`src/rtl/dtc_rr_sched_if.sv`:
```
// Request/response handshake bundle between the front-end requesters, the
// dtc_rr_sched scheduler and the response consumer.
interface dtc_rr_sched_if #(
    parameter int NUM_REQ = 4,
    parameter int W       = 8,
    parameter int IDW     = $clog2(NUM_REQ)
);
    logic [NUM_REQ-1:0]   req_valid;
    logic [NUM_REQ*W-1:0] req_data;
    logic [NUM_REQ-1:0]   req_ready;
    logic                 rsp_valid;
    logic                 rsp_ready;
    logic [IDW-1:0]       rsp_id;
    logic [W-1:0]         rsp_data;

    // The scheduler's view of the bundle.
    modport slave (
        input  req_valid, req_data, rsp_ready,
        output req_ready, rsp_valid, rsp_id, rsp_data
    );

    // The view of the requesters and the response consumer.
    modport master (
        output req_valid, req_data, rsp_ready,
        input  req_ready, rsp_valid, rsp_id, rsp_data
    );
endinterface

```
`src/rtl/dtc_rr_sched.sv`:
```
// Round-robin scheduler sharing one combinational decision-tree classifier
// among NUM_REQ requesters through a two-stage (A: classifier input, B: response) pipeline.
module dtc_rr_sched #(
    parameter int NUM_REQ = 4,
    parameter int W       = 8,
    parameter int IDW     = $clog2(NUM_REQ)
) (
    input  logic                clk,
    input  logic                rst,
    input  logic                i_en,
    dtc_rr_sched_if.slave       bus,
    output logic [W-1:0]        o_dtc_inp,
    input  logic [W-1:0]        i_dtc_outp,
    output logic                o_busy,
    output logic [15:0]         o_acc_cnt
);

    logic               r_a_valid;
    logic [IDW-1:0]     r_a_id;
    logic [W-1:0]       r_dtc_inp;
    logic               r_rsp_valid;
    logic [IDW-1:0]     r_rsp_id;
    logic [W-1:0]       r_rsp_data;
    logic [IDW-1:0]     r_ptr;
    logic [15:0]        r_acc_cnt;

    logic               w_b_free;
    logic               w_a_free;
    logic               w_grant_vld;
    logic [IDW-1:0]     w_grant_id;
    logic [IDW:0]       w_idx;
    logic               w_accept;
    logic               w_transfer;
    logic [W-1:0]       w_sel_data;
    logic [IDW-1:0]     w_ptr_next;
    logic [NUM_REQ-1:0] w_req_ready;

    assign w_b_free   = !r_rsp_valid || bus.rsp_ready;
    assign w_a_free   = !r_a_valid || w_b_free;
    assign w_transfer = r_a_valid && w_b_free;

    // Search upward from the priority pointer, wrapping modulo NUM_REQ; the first asserted request wins.
    always_comb begin
        w_grant_vld = 1'b0;
        w_grant_id  = '0;
        w_idx       = '0;
        for (int i = 0; i < NUM_REQ; i++) begin
            w_idx = {1'b0, r_ptr} + (IDW+1)'(i);
            if (w_idx >= (IDW+1)'(NUM_REQ)) begin
                w_idx = w_idx - (IDW+1)'(NUM_REQ);
            end
            if (!w_grant_vld && bus.req_valid[w_idx[IDW-1:0]]) begin
                w_grant_vld = 1'b1;
                w_grant_id  = w_idx[IDW-1:0];
            end
        end
    end

    assign w_accept   = w_grant_vld && i_en && w_a_free;
    assign w_sel_data = bus.req_data[int'(w_grant_id)*W +: W];
    assign w_ptr_next = (w_grant_id == IDW'(NUM_REQ-1)) ? '0 : w_grant_id + 1'b1;

    always_comb begin
        w_req_ready = '0;
        if (w_accept) begin
            w_req_ready[w_grant_id] = 1'b1;
        end
    end

    // Stage A: the registered classifier input; priority only rotates on an accept.
    always_ff @(posedge clk or posedge rst) begin
        if (rst) begin
            r_a_valid <= 1'b0;
            r_a_id    <= '0;
            r_dtc_inp <= '0;
            r_ptr     <= '0;
            r_acc_cnt <= '0;
        end else if (w_accept) begin
            r_a_valid <= 1'b1;
            r_a_id    <= w_grant_id;
            r_dtc_inp <= w_sel_data;
            r_ptr     <= w_ptr_next;
            r_acc_cnt <= r_acc_cnt + 16'd1;
        end else if (w_transfer) begin
            r_a_valid <= 1'b0;
        end
    end

    // Stage B: captures the classifier result and holds it until the consumer takes it.
    always_ff @(posedge clk or posedge rst) begin
        if (rst) begin
            r_rsp_valid <= 1'b0;
            r_rsp_id    <= '0;
            r_rsp_data  <= '0;
        end else if (w_transfer) begin
            r_rsp_valid <= 1'b1;
            r_rsp_id    <= r_a_id;
            r_rsp_data  <= i_dtc_outp;
        end else if (r_rsp_valid && bus.rsp_ready) begin
            r_rsp_valid <= 1'b0;
        end
    end

    assign bus.req_ready = w_req_ready;
    assign bus.rsp_valid = r_rsp_valid;
    assign bus.rsp_id    = r_rsp_id;
    assign bus.rsp_data  = r_rsp_data;
    assign o_dtc_inp     = r_dtc_inp;
    assign o_busy        = r_a_valid || r_rsp_valid;
    assign o_acc_cnt     = r_acc_cnt;

endmodule

```
`src/flat_wrapper.sv`:
```
// flat-port wrapper written by rule: the top's interface ports become plain ports
module dtc_rr_sched_flat 
#(
    parameter int NUM_REQ = 4,
    parameter int W       = 8,
    parameter int IDW     = $clog2(NUM_REQ)
)
  (clk, rst, i_en, o_dtc_inp, i_dtc_outp, o_busy, o_acc_cnt, bus_req_valid, bus_req_data, bus_rsp_ready, bus_req_ready, bus_rsp_valid, bus_rsp_id, bus_rsp_data);
  dtc_rr_sched_if #(.NUM_REQ(NUM_REQ), .W(W), .IDW(IDW)) bus_i ();
  input  logic clk;
  input  logic rst;
  input  logic i_en;
  output logic [W-1:0] o_dtc_inp;
  input  logic [W-1:0] i_dtc_outp;
  output logic o_busy;
  output logic [15:0] o_acc_cnt;
  input wire logic [$bits(bus_i.req_valid)-1:0] bus_req_valid;
  input wire logic [$bits(bus_i.req_data)-1:0] bus_req_data;
  input wire logic [$bits(bus_i.rsp_ready)-1:0] bus_rsp_ready;
  output wire logic [$bits(bus_i.req_ready)-1:0] bus_req_ready;
  output wire logic [$bits(bus_i.rsp_valid)-1:0] bus_rsp_valid;
  output wire logic [$bits(bus_i.rsp_id)-1:0] bus_rsp_id;
  output wire logic [$bits(bus_i.rsp_data)-1:0] bus_rsp_data;
  assign bus_i.req_valid = bus_req_valid;
  assign bus_i.req_data = bus_req_data;
  assign bus_i.rsp_ready = bus_rsp_ready;
  assign bus_req_ready = bus_i.req_ready;
  assign bus_rsp_valid = bus_i.rsp_valid;
  assign bus_rsp_id = bus_i.rsp_id;
  assign bus_rsp_data = bus_i.rsp_data;
  dtc_rr_sched #(.NUM_REQ(NUM_REQ), .W(W), .IDW(IDW)) u_core (.clk(clk), .rst(rst), .i_en(i_en), .bus(bus_i), .o_dtc_inp(o_dtc_inp), .i_dtc_outp(i_dtc_outp), .o_busy(o_busy), .o_acc_cnt(o_acc_cnt));
endmodule
```
`config.mk`:
```
export PLATFORM = asap7
export DESIGN_NAME = dtc_rr_sched_flat
export DESIGN_NICKNAME = d
export VERILOG_FILES = /design/src/rtl/dtc_rr_sched_if.sv /design/src/rtl/dtc_rr_sched.sv /design/src/flat_wrapper.sv
export SDC_FILE = /design/constraint.sdc
export NUM_CORES = 1
export LEC_CHECK = 0
export BUFFER_PORTS_ARGS = -buffer_cell BUFx3_ASAP7_75t_R
export CAP_MARGIN = 10
export CORE_MARGIN = 1
export CORE_UTILIZATION = 25
export CORNER = TC
export DETAILED_ROUTE_END_ITERATION = 8
export GPL_ROUTABILITY_DRIVEN = 1
export GPL_TIMING_DRIVEN = 0
export SKIP_CTS_REPAIR_TIMING = 1
export SLEW_MARGIN = 0
export SYNTH_ARGS = -nofsm -noshare
export SYNTH_HDL_FRONTEND = slang
export SYNTH_SLANG_ARGS = --single-unit
```
`constraint.sdc`:
```
# times in ps, capacitances in fF
create_clock -name clk -period 410 [get_ports clk]
set_input_delay 0 -clock clk [delete_from_list [all_inputs] [get_ports clk]]
set_output_delay 0 -clock clk [all_outputs]
set_load 0.5 [all_outputs]
```
# ---- Word level (Yosys, flattened, before mapping)
# Cells that the tools add are included.
dict set report totals {
  in_bits 48
  elab_cells 75
  regBits 40
  output_inout_bits 40
}
dict set report classes {
  add_sub_neg 9
  mux 28
  shifts 1
  magnitude_cmp 10
  reduce_logical 18
  n_eq_ne 1
}
# op n
set op_table {}
lappend op_table {{$shiftx A32 B6 Y8} 1}
lappend op_table {{$mux W2} 9}
lappend op_table {{$add A16 B1 Y16 const B} 1}
lappend op_table {{$lt A2 B3 Y1 const B} 5}
lappend op_table {{$mux W1} 13}
lappend op_table {{$ge A3 B3 Y1 const B} 3}
lappend op_table {{$bmux W1 S2} 4}
lappend op_table {{$logic_and A1 B1 Y1} 8}
lappend op_table {{$sub A2 B1 Y2 const B} 4}
lappend op_table {{$add A2 B2 Y3 const B} 2}
lappend op_table {{$logic_not A1 Y1} 5}
lappend op_table {{$mux W4} 1}
lappend op_table {{$reduce_bool A2 Y1} 2}
lappend op_table {{$add A2 B1 Y3 const B} 1}
lappend op_table {{$ge A2 B3 Y1 const B} 1}
lappend op_table {{$logic_or A1 B1 Y1} 3}
lappend op_table {{$add A2 B1 Y2 const B} 1}
lappend op_table {{$demux W1 S2} 1}
lappend op_table {{$eq A2 B2 Y1 const B} 1}
lappend op_table {{$ge A2 B1 Y1 const B} 1}

# ---- Longest topological paths before layout
# Gate-level depths: netlist of the first run.
dict set report depth {
  depth_word 19
  ltp_mapped 8
  depth_no_buf 6
}

# ---- Least setup slack after synthesis of the first run
# OpenSTA, ideal clock, no wires.
dict set report synth_path {
  kind {register to register}
  from {reg u_core.r_acc_cnt[3] (netlist: u_core.o_acc_cnt[3])}
  to {reg u_core.r_acc_cnt[15] (netlist: u_core.o_acc_cnt[15])}
  arrival_ps 279.8
  t_required_ps 386.1
  path_stages_with_launch 6
  synth_period_minus_slack_ps 303.7
  n_path_buf 0
  slack_ps 106.3
  setup_ps 23.9
  cell_sequence {DFFASRHQNx1 OR4x1 OR5x1 OR4x1 OR3x1 XNOR2x1}
}
dict set report synth_between {
  elab_chain_len 1
}
# item line_no
set synth_lines {}
lappend synth_lines {{start, declared} dtc_rr_sched.sv:25} ;# logic [15:0] r_acc_cnt;
lappend synth_lines {{start signal, assigned} dtc_rr_sched.sv:83} ;# r_acc_cnt <= r_acc_cnt + 16'd1;
lappend synth_lines {{$add A16 B1 Y16} dtc_rr_sched.sv:83}
# No other way between the ends.
# A chain may end at the register's enable or synchronous reset.

# ---- Worst setup path after layout of the first run
dict set report layout_path {
  from {reg u_core.r_ptr[0]}
  to {reg u_core.r_dtc_inp[2] (netlist: u_core.o_dtc_inp[2])}
}
dict set report layout_between {
  elab_chain_len 16
  word_cells_on_any_way 40
  cone_classes {7 x add/sub; 4 x order compare; 1 x shift; 20 x mux; 8 x reduce/logical}
}
# item line_no
set layout_lines {}
lappend layout_lines {{start, declared} dtc_rr_sched.sv:24} ;# logic [IDW-1:0] r_ptr;
lappend layout_lines {{start signal, assigned} dtc_rr_sched.sv:82} ;# r_ptr <= w_ptr_next;
lappend layout_lines {{branches (longest 16 deep; another with $add A2 B1 Y3)} n/a}
lappend layout_lines {{end signal, assigned} dtc_rr_sched.sv:81} ;# r_dtc_inp <= w_sel_data;
lappend layout_lines {{end, declared} dtc_rr_sched.sv:20} ;# logic [W-1:0] r_dtc_inp;
# Parallel ways; which one is timed is not known. The select of a mux whose other input is x is not followed.

==> results.json, run 1 <==
{
  "cts_buffer_depth": 2,
  "slew-limit-headroom_pct": 82.0,
  "status": "finished clean",
  "period_share_pct": 85.8,
  "place_area_um2": 43.6,
  "ios": 88,
  "finalSetupViolations": 0,
  "die_y_um": 13.2,
  "synth_top_cell_by_area": "DFFASRHQNx1",
  "synth_top_area_share_pct": 48.1,
  "synth_area_leaders": "DFFASRHQNx1 (48%), INVx1 (6.2%), AO22x1 (5.8%), AO21x1 (5.3%), XNOR2x2 (5.1%)",
  "p_total_mw": 0.486,
  "skew_ps": 3.21,
  "grt_util_m3_pct": 9.73,
  "ant_nets": 0,
  "fin_cells": 502,
  "grt_pass1_vias": 2491,
  "p_leak_nw": 35.6,
  "yosysWarningCount": 1,
  "drive_above_1_share_pct": 51.0,
  "diodes": 0,
  "cts_root_buf": "BUFx4",
  "cts_inserted_buffers": 5,
  "worst-setup-path-type": "flip-flop to flip-flop",
  "worstSetupEndpointType": "flip-flop",
  "grt_pass1_wl_mm": 1.18,
  "setup_slack_ps": 58.2,
  "port_buffers": 87,
  "area_growth_pct": 55.1,
  "crit_fanout": 10,
  "drc": 0,
  "rsz0062_at_grt": "false",
  "crit_path_start_kind": "flip-flop",
  "clkTransAtPathRegs_ps": 26,
  "die_area_um2": 175,
  "cap_violations": 0,
  "layout_min_cycle_time_ps": 352,
  "synth.distinct_cells": 22,
  "dr.first_iter.drc_count": 42,
  "whs_ps": 9.79,
  "async_flop_share_pct": 100,
  "cpMaxStageDelayCell": "DFFASRHQNx1",
  "fp-row-count": 41,
  "grt_max_degree": 32,
  "dp_slack_ps": 85.4,
  "nets": 467,
  "tns_ps": 0,
  "tightest_slew_ps": 57.7,
  "slowest_delay_ps": 76,
  "syn_inst": 223,
  "syn_area_um2": 31.5,
  "firstDrtPassIters": 2,
  "min-delay-path-class": "primary input to flip-flop",
  "seq_area_um2": 15.2,
  "arrival_ps": 394,
  "gr-total-overflow": 0,
  "maxSlewViolCount": 0,
  "cellPowerDensity_mw_per_mm2": 9960,
  "clock_sinks": 40,
  "vias": 2745,
  "avgSynthCellArea_um2": 0.141,
  "m2_usage_pct": 11.8,
  "cts_htree_levels": 2,
  "crit_buf_inv": 4,
  "synth-seq-area-share_pct": 48.1,
  "critPathTopFamily": "compound AO/OA/AOI/OAI gates",
  "fin_util_pct": 39.5,
  "hpwl_um": 575,
  "max_freq_ghz": 2.84,
  "grtUsageTotal_pct": 5.19,
  "peakVddDrop_mv": 3.05,
  "place.gp.congestion": 0.532,
  "cts_tree": "built",
  "crit_path_cell_trace": "NAND2x1, OA211x2, BUFx2, OAI21x1, BUFx2, AND2x2, AO22x1, BUFx2, AO21x1, BUFx2",
  "ys_top_cells_by_count": "INVx1 (45), DFFASRHQNx1 (40), AO21x1 (19), OA21x2 (15)",
  "busiest_layer": "M2",
  "grt.m4_usage_pct": 2.23,
  "yosys_most_used_dff": "DFFASRHQNx1",
  "dieWidth_um": 13.2,
  "fillers": 653,
  "dp_cells": 432,
  "routedWlPerCell_um": 1.55,
  "synth-seq-cells": 40,
  "hold_violations": 0,
  "core_area_um2": 124,
  "worstPathRequired_ps": 452,
  "start_util_pct": 25.5,
  "synth_most_common_cell": "INVx1",
  "multi_input_area_um2": 13.7,
  "viasPerCell": 5.47,
  "fin_area_um2": 48.9,
  "crit_path_frequent_cell": "BUFx2",
  "clk_latency_ps": 57,
  "routed_wl_um": 780
}
## final cells by class
class,instances,share of cell area (%)
well taps,82,4.89
flip-flops and latches,40,31.0
inverters,45,4.06
tie cells,40,3.58
plain buffers,9,1.34
clock inverters,3,0.567
repair buffers,150,25.5
multi-input cells,128,28.0
clock buffers,5,1.04
## registers in the layout, indices dropped and copies added (netlist names)
name	flops
u_core.bus.rsp_valid	1
u_core.o_dtc_inp	8
u_core.bus.rsp_id	2
u_core.r_a_valid	1
u_core.r_ptr	2
u_core.bus.rsp_data	8
u_core.o_acc_cnt	16
u_core.r_a_id	2
## worst register-to-register path, stage delays in order (launching register included)
cell and delay, ps:
DFFASRHQNx1 76, NAND2x1 16, OA211x2 36, BUFx2 30, OAI21x1 24, BUFx2 36, AND2x2 36, AO22x1 28
BUFx2 19, AO21x1 18, BUFx2 18
## metal layers
| layer | vias to the layer above | routed length [µm] |
|---|---|---|
| M7 | - | 0 |
| M6 | 0 | 0 |
| M5 | 0 | 40 |
| M4 | 54 | 56 |
| M3 | 134 | 369 |
| M2 | 1469 | 313 |
| M1 | 1088 | - |
## cell families after synthesis
family	share of synthesized area [%]
buf+inv	8.33
simple gates	14.6
xor+xnor	6.20
flops	48.1
compound gates	22.6
other cells	0.139
## final timing paths
| check | startpoint | endpoint | slack (ps) | cells after the start |
|---|---|---|---|---|
| min reg2reg | u_core.r_a_id[0] | u_core.r_a_id[0] | 57 | 1 |
| min in group asynchronous | rst | u_core.o_acc_cnt[9] | 11 | 6 |
| max in group asynchronous | rst | u_core.o_dtc_inp[7] | 372 | 6 |
| max reg2reg | u_core.r_ptr[0] | u_core.o_dtc_inp[2] | 58 | 10 |
| max | u_core.r_ptr[0] | u_core.o_dtc_inp[2] | 58 | 10 |
| min | bus_req_data[11] | u_core.o_dtc_inp[3] | 10 | 4 |
## where the power goes
part	internal, mW	total [mW]	leakage, nW	switching, mW
logic	0.144	0.237	27.5	0.0924
clock network	0.0263	0.0690	0.929	0.0427
registers	0.154	0.180	7.15	0.0266
total	0.325	0.486	35.6	0.162
## cells in the final DEF (no fill, tap or decap)
cell | Yosys | final
BUFx16f | 0 | 1
AO21x1 | 19 | 19
OA211x2 | 10 | 10
OR3x1 | 6 | 6
BUFx4 | 0 | 5
TIEHIx1 | 1 | 40
INVx5 | 0 | 2
XNOR2x1 | 2 | 2
AOI21x1 | 1 | 1
OR4x1 | 6 | 6
OR5x1 | 2 | 2
AO32x1 | 1 | 1
NAND3x1 | 1 | 1
AND3x1 | 9 | 9
XNOR2x2 | 10 | 10
NAND2x1 | 14 | 14
OAI21x1 | 6 | 6
OA21x2 | 15 | 15
BUFx3 | 0 | 87
INVx1 | 45 | 44
AO22x1 | 14 | 14
DFFASRHQNx1 | 40 | 40
NOR2x1 | 1 | 1
INVx3 | 0 | 1
BUFx2 | 9 | 71
INVx2 | 0 | 1
AND2x2 | 8 | 8
OR2x2 | 3 | 3
(Power assumes the default switching activity.)
==> inputs of run 2 (changes only) <==
Settings changed: ABC_AREA from default to 1, REMOVE_ABC_BUFFERS from default to 1.
==> results.json, run 2 <==
{
  "status": "complete, but fails checks",
  "violations": "hold timing",
  "clkTransAtPathRegs_ps": 23,
  "timing.rr.end": "u_core.o_dtc_inp[1]",
  "largest_reg_flops": 16,
  "synth-seq-area-share_pct": 38.0,
  "hpwl_um": 666,
  "p_leak_nw": 45.8,
  "hold_violations": 1,
  "combPwrFrac_pct": 70.2,
  "period_share_pct": 95.9,
  "rrSetupSlack_ps": 17,
  "cts_inserted_buffers": 5,
  "power_frac_clock_pct": 7.7,
  "yosysWarningCount": 1,
  "vias": 3344,
  "fp-row-count": 46,
  "fillers": 744,
  "layout_min_cycle_time_ps": 393,
  "cts_htree_levels": 2,
  "critical_path_cell_count": 12,
  "crit_path_start_kind": "flip-flop",
  "start_util_pct": 25.5,
  "r2r-start": "u_core.r_ptr[0]",
  "ys_top_cells_by_count": "NOR2x1 (51), INVx1 (50), NAND2x1 (41), DFFASRHQNx1 (40), AOI21x1 (30)",
  "skew_ps": 3.45,
  "avgSynthCellArea_um2": 0.129,
  "layout_commonest_cell": "BUFx3",
  "worstRegToRegCells": 14,
  "arrival_ps": 393,
  "worst-setup-path-type": "flip-flop to primary output",
  "port_buffers": 87,
  "rsz0062_at_grt": "false",
  "ant_nets": 0,
  "cts_tree": "built",
  "cap_violations": 0,
  "syn_area_um2": 39.9,
  "async_flop_share_pct": 100,
  "worstPathRequired_ps": 410,
  "gr-total-overflow": 0,
  "syn_inst": 310,
  "crit_path_frequent_cell": "NAND2x2",
  "cts_buffer_depth": 2,
  "drive_above_1_share_pct": 45.5,
  "grt_max_degree": 29,
  "synth_area_leaders": "DFFASRHQNx1 (38%), NOR2x1 (11%), NAND2x1 (9.0%), AOI21x1 (8.8%), OAI21x1 (7.0%)",
  "place.gp.congestion": 0.536,
  "peakVddDrop_mv": 4.23,
  "slew-limit-headroom_pct": 45.6,
  "maxSlewViolCount": 0,
  "die_area_um2": 214,
  "dr.first_iter.drc_count": 24,
  "dp_cells": 518,
  "synth_top_cell_by_area": "DFFASRHQNx1",
  "setup_slack_ps": 16.6,
  "p_switching_mw": 0.421,
  "dp_slack_ps": -217,
  "multi_input_area_um2": 21.7,
  "dieWidth_um": 14.6,
  "crit_path_cell_trace": "BUFx6f, XOR2x2, INVx3, NAND2x2, NAND2x2, NAND2x2, INVx2, OAI21x1, BUFx6f, NAND2x1, NOR2x1, BUFx3",
  "finalSetupViolations": 0,
  "worstSetupEndpointType": "primary output",
  "max_freq_ghz": 2.54,
  "drc": 0,
  "crit_buf_inv": 5,
  "firstDrtPassIters": 3,
  "die_y_um": 14.6,
  "grt_pass1_wl_mm": 1.35,
  "nets": 591,
  "routed_wl_um": 964,
  "min_path_cells": 6,
  "synth_most_common_cell": "NOR2x1",
  "cpMaxStageDelayCell": "DFFASRHQNx1",
  "crit_fanout": 16,
  "p_total_mw": 0.934,
  "switching_share_pct": 45.1,
  "cts_root_buf": "BUFx4",
  "synth_top_area_share_pct": 38.0,
  "grt_pass1_vias": 2812,
  "min_from": "bus_req_data[20]",
  "min-delay-path-class": "primary input to flip-flop",
  "synth-seq-cells": 40,
  "grtUsageTotal_pct": 4.89,
  "whs_ps": -0.406,
  "viasPerCell": 5.27,
  "yosys_most_used_dff": "DFFASRHQNx1",
  "tightest_slew_ps": 174,
  "intPower_mw": 0.513,
  "pwr-share-seq_pct": 22.2,
  "clk_latency_ps": 56,
  "fin_cells": 635,
  "clock_sinks": 40,
  "hold_end": "u_core.o_dtc_inp[4]",
  "cellPowerDensity_mw_per_mm2": 15400,
  "seq_area_um2": 15.2,
  "layout_common_cells": "BUFx3 (107), BUFx2 (87), NOR2x1 (51), INVx1 (48), NAND2x1 (41)",
  "area_growth_pct": 52.3,
  "routedWlPerCell_um": 1.52,
  "synth.distinct_cells": 26,
  "ios": 88,
  "critPathTopFamily": "buffers and inverters",
  "slowest_delay_ps": 63,
  "core_area_um2": 156,
  "diodes": 0
}
run 2: changes by cell type after synthesis, moves of 6 or more:
cell,previous run,this run
NOR2x1,1,51
AOI21x1,1,30
NAND2x1,14,41
OAI21x1,6,24
AO22x1,14,0
XOR2x2,0,14
AO21x1,19,8
OA211x2,10,0
XNOR2x2,10,0
OA21x2,15,9
OR4x1,6,0
run 2: per-layer routing:
| metal | vias to the layer above | track usage [%] | wire (µm) |
|---|---|---|---|
| M1 | 1382 | - | - |
| M2 | 1783 | 10.5 | 363 |
| M3 | 134 | 9.60 | 489 |
| M4 | 45 | 1.99 | 73 |
| M5 | 0 | 1.82 | 38 |
| M6 | 0 | 0 | 0 |
| M7 | - | 0 | 0 |
run 2: kinds of logic (layout without fill, tap and decap cells):
family                 count (synthesis)  count (layout)  share of synthesized area, %
XOR/XNOR                              14              14                          5.63
flip-flops                            40              40                          38.0
AND/OR/NAND/NOR                      118             120                          27.0
AO/OA/AOI/OAI                         73              73                          20.7
buffers and inverters                 64             256                          8.59
other                                  1              40                         0.110
run 2: tightest hold or removal path, cell delays in order:
cell and delay [ps]:
BUFx3 14, INVx1 7, NOR2x1 10, NOR2x1 14, AOI21x1 9, BUFx2 17
run 2: how the worst max path moves through the flow:
| stage | from | to | slack (ps) |
|---|---|---|---|
| after global placement | u_core.r_ptr[0] | u_core.o_acc_cnt[6] | -218 |
| after detailed placement | u_core.r_ptr[0] | u_core.o_acc_cnt[6] | -217 |
| after CTS | u_core.r_ptr[0] | bus_req_ready[1] | -263 |
| after floorplan | u_core.r_ptr[0] | u_core.o_acc_cnt[6] | -124 |
| final | u_core.r_ptr[0] | bus_req_ready[2] | 17 |
| after global routing | u_core.r_ptr[0] | bus_req_ready[2] | 0.9 |
run 2: cell type report:
type,instances,share of cell area (%)
Tie cell,40,2.88
Sequential cell,40,25.0
Multi-Input combinational cell,207,35.7
Tap cell,92,4.42
Clock buffer,7,1.30
Inverter,53,4.03
Timing Repair Buffer,196,26.7
run 2: metrics by stage:
stage                     instance area (µm²)  hold slack (ps)  util (%)  TNS, ps
after global routing                     60.7           0.0965      38.9        0
after detailed placement                 51.2             15.1      32.7    -3663
after global placement                   50.8             25.5      32.5    -3658
after floorplan                          40.5             8.89         -    -1518
final                                    60.7           -0.406      38.9        0
after CTS                                51.9            -50.0      33.2    -4086
run 2: power groups by stage:
stage	Clock, mW	Combinational, mW	Sequential, mW
after floorplan	0	0.413	0.217
after global placement	0	0.537	0.220
after detailed placement	0	0.543	0.221
after CTS	0.0743	0.544	0.218
after global routing	0.0777	0.693	0.210
final	0.0716	0.655	0.207
==> inputs of run 3 (changes only) <==
==> constraint.sdc (replaced) <==
# times in ps, capacitances in fF
create_clock -name clk -period 410 [get_ports clk]
set_input_delay 20.5 -clock clk [delete_from_list [all_inputs] [get_ports clk]]
set_output_delay 20.5 -clock clk [all_outputs]
set_load 0.5 [all_outputs]
==> results.json, run 3 (synthesis gave the netlist of run 2 again) <==
{
  "worst-setup-path-type": "flip-flop to flip-flop",
  "fillers": 768,
  "place_area_um2": 51.2,
  "cts_tree": "built",
  "start_util_pct": 25.5,
  "crit_path_start_kind": "flip-flop",
  "finalSetupViolations": 0,
  "port_buffers": 87,
  "routedWlPerCell_um": 1.54,
  "multi_input_area_um2": 21.7,
  "clkTransAtPathRegs_ps": 24,
  "ios": 88,
  "cap_violations": 0,
  "fin_area_um2": 57.7,
  "layout_common_cells": "BUFx3 (113), NOR2x1 (51), INVx1 (48), NAND2x1 (41)",
  "seq_area_um2": 15.2,
  "cts_inserted_buffers": 5,
  "crit_fanout": 16,
  "hold_violations": 1,
  "grtUsageTotal_pct": 4.89,
  "grt_pass1_wl_mm": 1.35,
  "worstPathRequired_ps": 461,
  "gr-total-overflow": 0,
  "maxSlewViolCount": 0,
  "cts_root_buf": "BUFx4",
  "cellPowerDensity_mw_per_mm2": 15700,
  "rsz0062_at_grt": "true",
  "peakVddDrop_mv": 4.50,
  "die_area_um2": 214,
  "area_growth_pct": 44.6,
  "violations": "hold timing",
  "dr_wl_m3_um": 450,
  "worstSetupEndpointType": "flip-flop",
  "nets": 548,
  "viasPerCell": 5.31,
  "period_share_pct": 97.2,
  "ant_nets": 0,
  "p_leak_nw": 42.8,
  "firstDrtPassIters": 2,
  "grt_max_degree": 29,
  "diodes": 0,
  "place.gp.congestion": 0.536,
  "largest_reg_flops": 16,
  "grt_pass1_vias": 2812,
  "rrSetupSlack_ps": 11,
  "die_y_um": 14.6,
  "clk_latency_ps": 56,
  "status": "complete, but fails checks",
  "vias": 3146,
  "cts_buffer_depth": 2,
  "routed_wl_um": 914,
  "hpwl_um": 666,
  "min-delay-path-class": "primary input to flip-flop",
  "p_total_mw": 0.903,
  "core_area_um2": 156,
  "layout_min_cycle_time_ps": 399,
  "fp-row-count": 46,
  "clock_sinks": 40,
  "arrival_ps": 449,
  "drive_above_1_share_pct": 40.8,
  "m4_length_um": 71,
  "cts_htree_levels": 2,
  "fin_util_pct": 36.9,
  "max_freq_ghz": 2.51,
  "layout_commonest_cell": "BUFx3",
  "drc": 0,
  "skew_ps": 3.88,
  "dieWidth_um": 14.6,
  "slew-limit-headroom_pct": 45.4,
  "whs_ps": -0.294,
  "dr.first_iter.drc_count": 29,
  "wl_m2_um": 358,
  "tightest_slew_ps": 175
}
run 3: path summary, 6_finish.rpt:
path	end	depth (start not counted)	start
max	u_core.o_dtc_inp[7]	15	u_core.r_ptr[0]
min	u_core.o_dtc_inp[4]	5	bus_req_data[12]
max reg2reg	u_core.o_dtc_inp[7]	15	u_core.r_ptr[0]
min reg2reg	u_core.o_acc_cnt[12]	1	u_core.o_acc_cnt[12]
max in group asynchronous	u_core.o_dtc_inp[0]	5	rst
min in group asynchronous	u_core.bus.rsp_data[1]	4	rst
run 3: cell type report:
class	instances	share of cell area (%)
clock buffer	7	1.37
inverter	53	4.25
multi-input combinational	207	37.6
sequential	40	26.3
tap	92	4.65
tie	40	3.03
timing repair buffer	153	22.8
run 3: critical path: stages, from the launching register on:
cell	delay [ps]
DFFASRHQNx1	63
BUFx6f	29
INVx2	21
NOR2x1	23
OAI21x1	26
NAND2x1	23
NAND2x2	24
INVx2	10
OAI21x1	23
BUFx3	29
BUFx4f	30
INVx1	20
NAND2x1	23
NOR2x1	15
NOR2x1	14
AOI21x1	10
run 3: routing by layer:
layer  part of all wire (%)  track usage (%)  up-vias
M3                       49             9.60      134
M6                        0                0        0
M5                      3.6             1.82        0
M4                      7.8             1.99       45
M2                       39             10.5     1671
M1                        -                -     1296
M7                        0                0        -
run 3: where the power goes:
group	total [mW]	switching (mW)	leakage, nW	internal [mW]
Clock	0.0717	0.0370	0.972	0.0347
Combinational	0.624	0.343	34.8	0.280
Sequential	0.207	0.0298	7.01	0.177
run 3: per-stage QoR:
step / instances / worst slack, ps / setup TNS, ps
finish: 592 / 11.3 / 0
global route: 592 / -5.24 / -11.8
CTS: 525 / -284 / -4168
detailed placement: 518 / -217 / -3745
global placement: 517 / -218 / -3740
floorplan: 338 / -124 / -1579
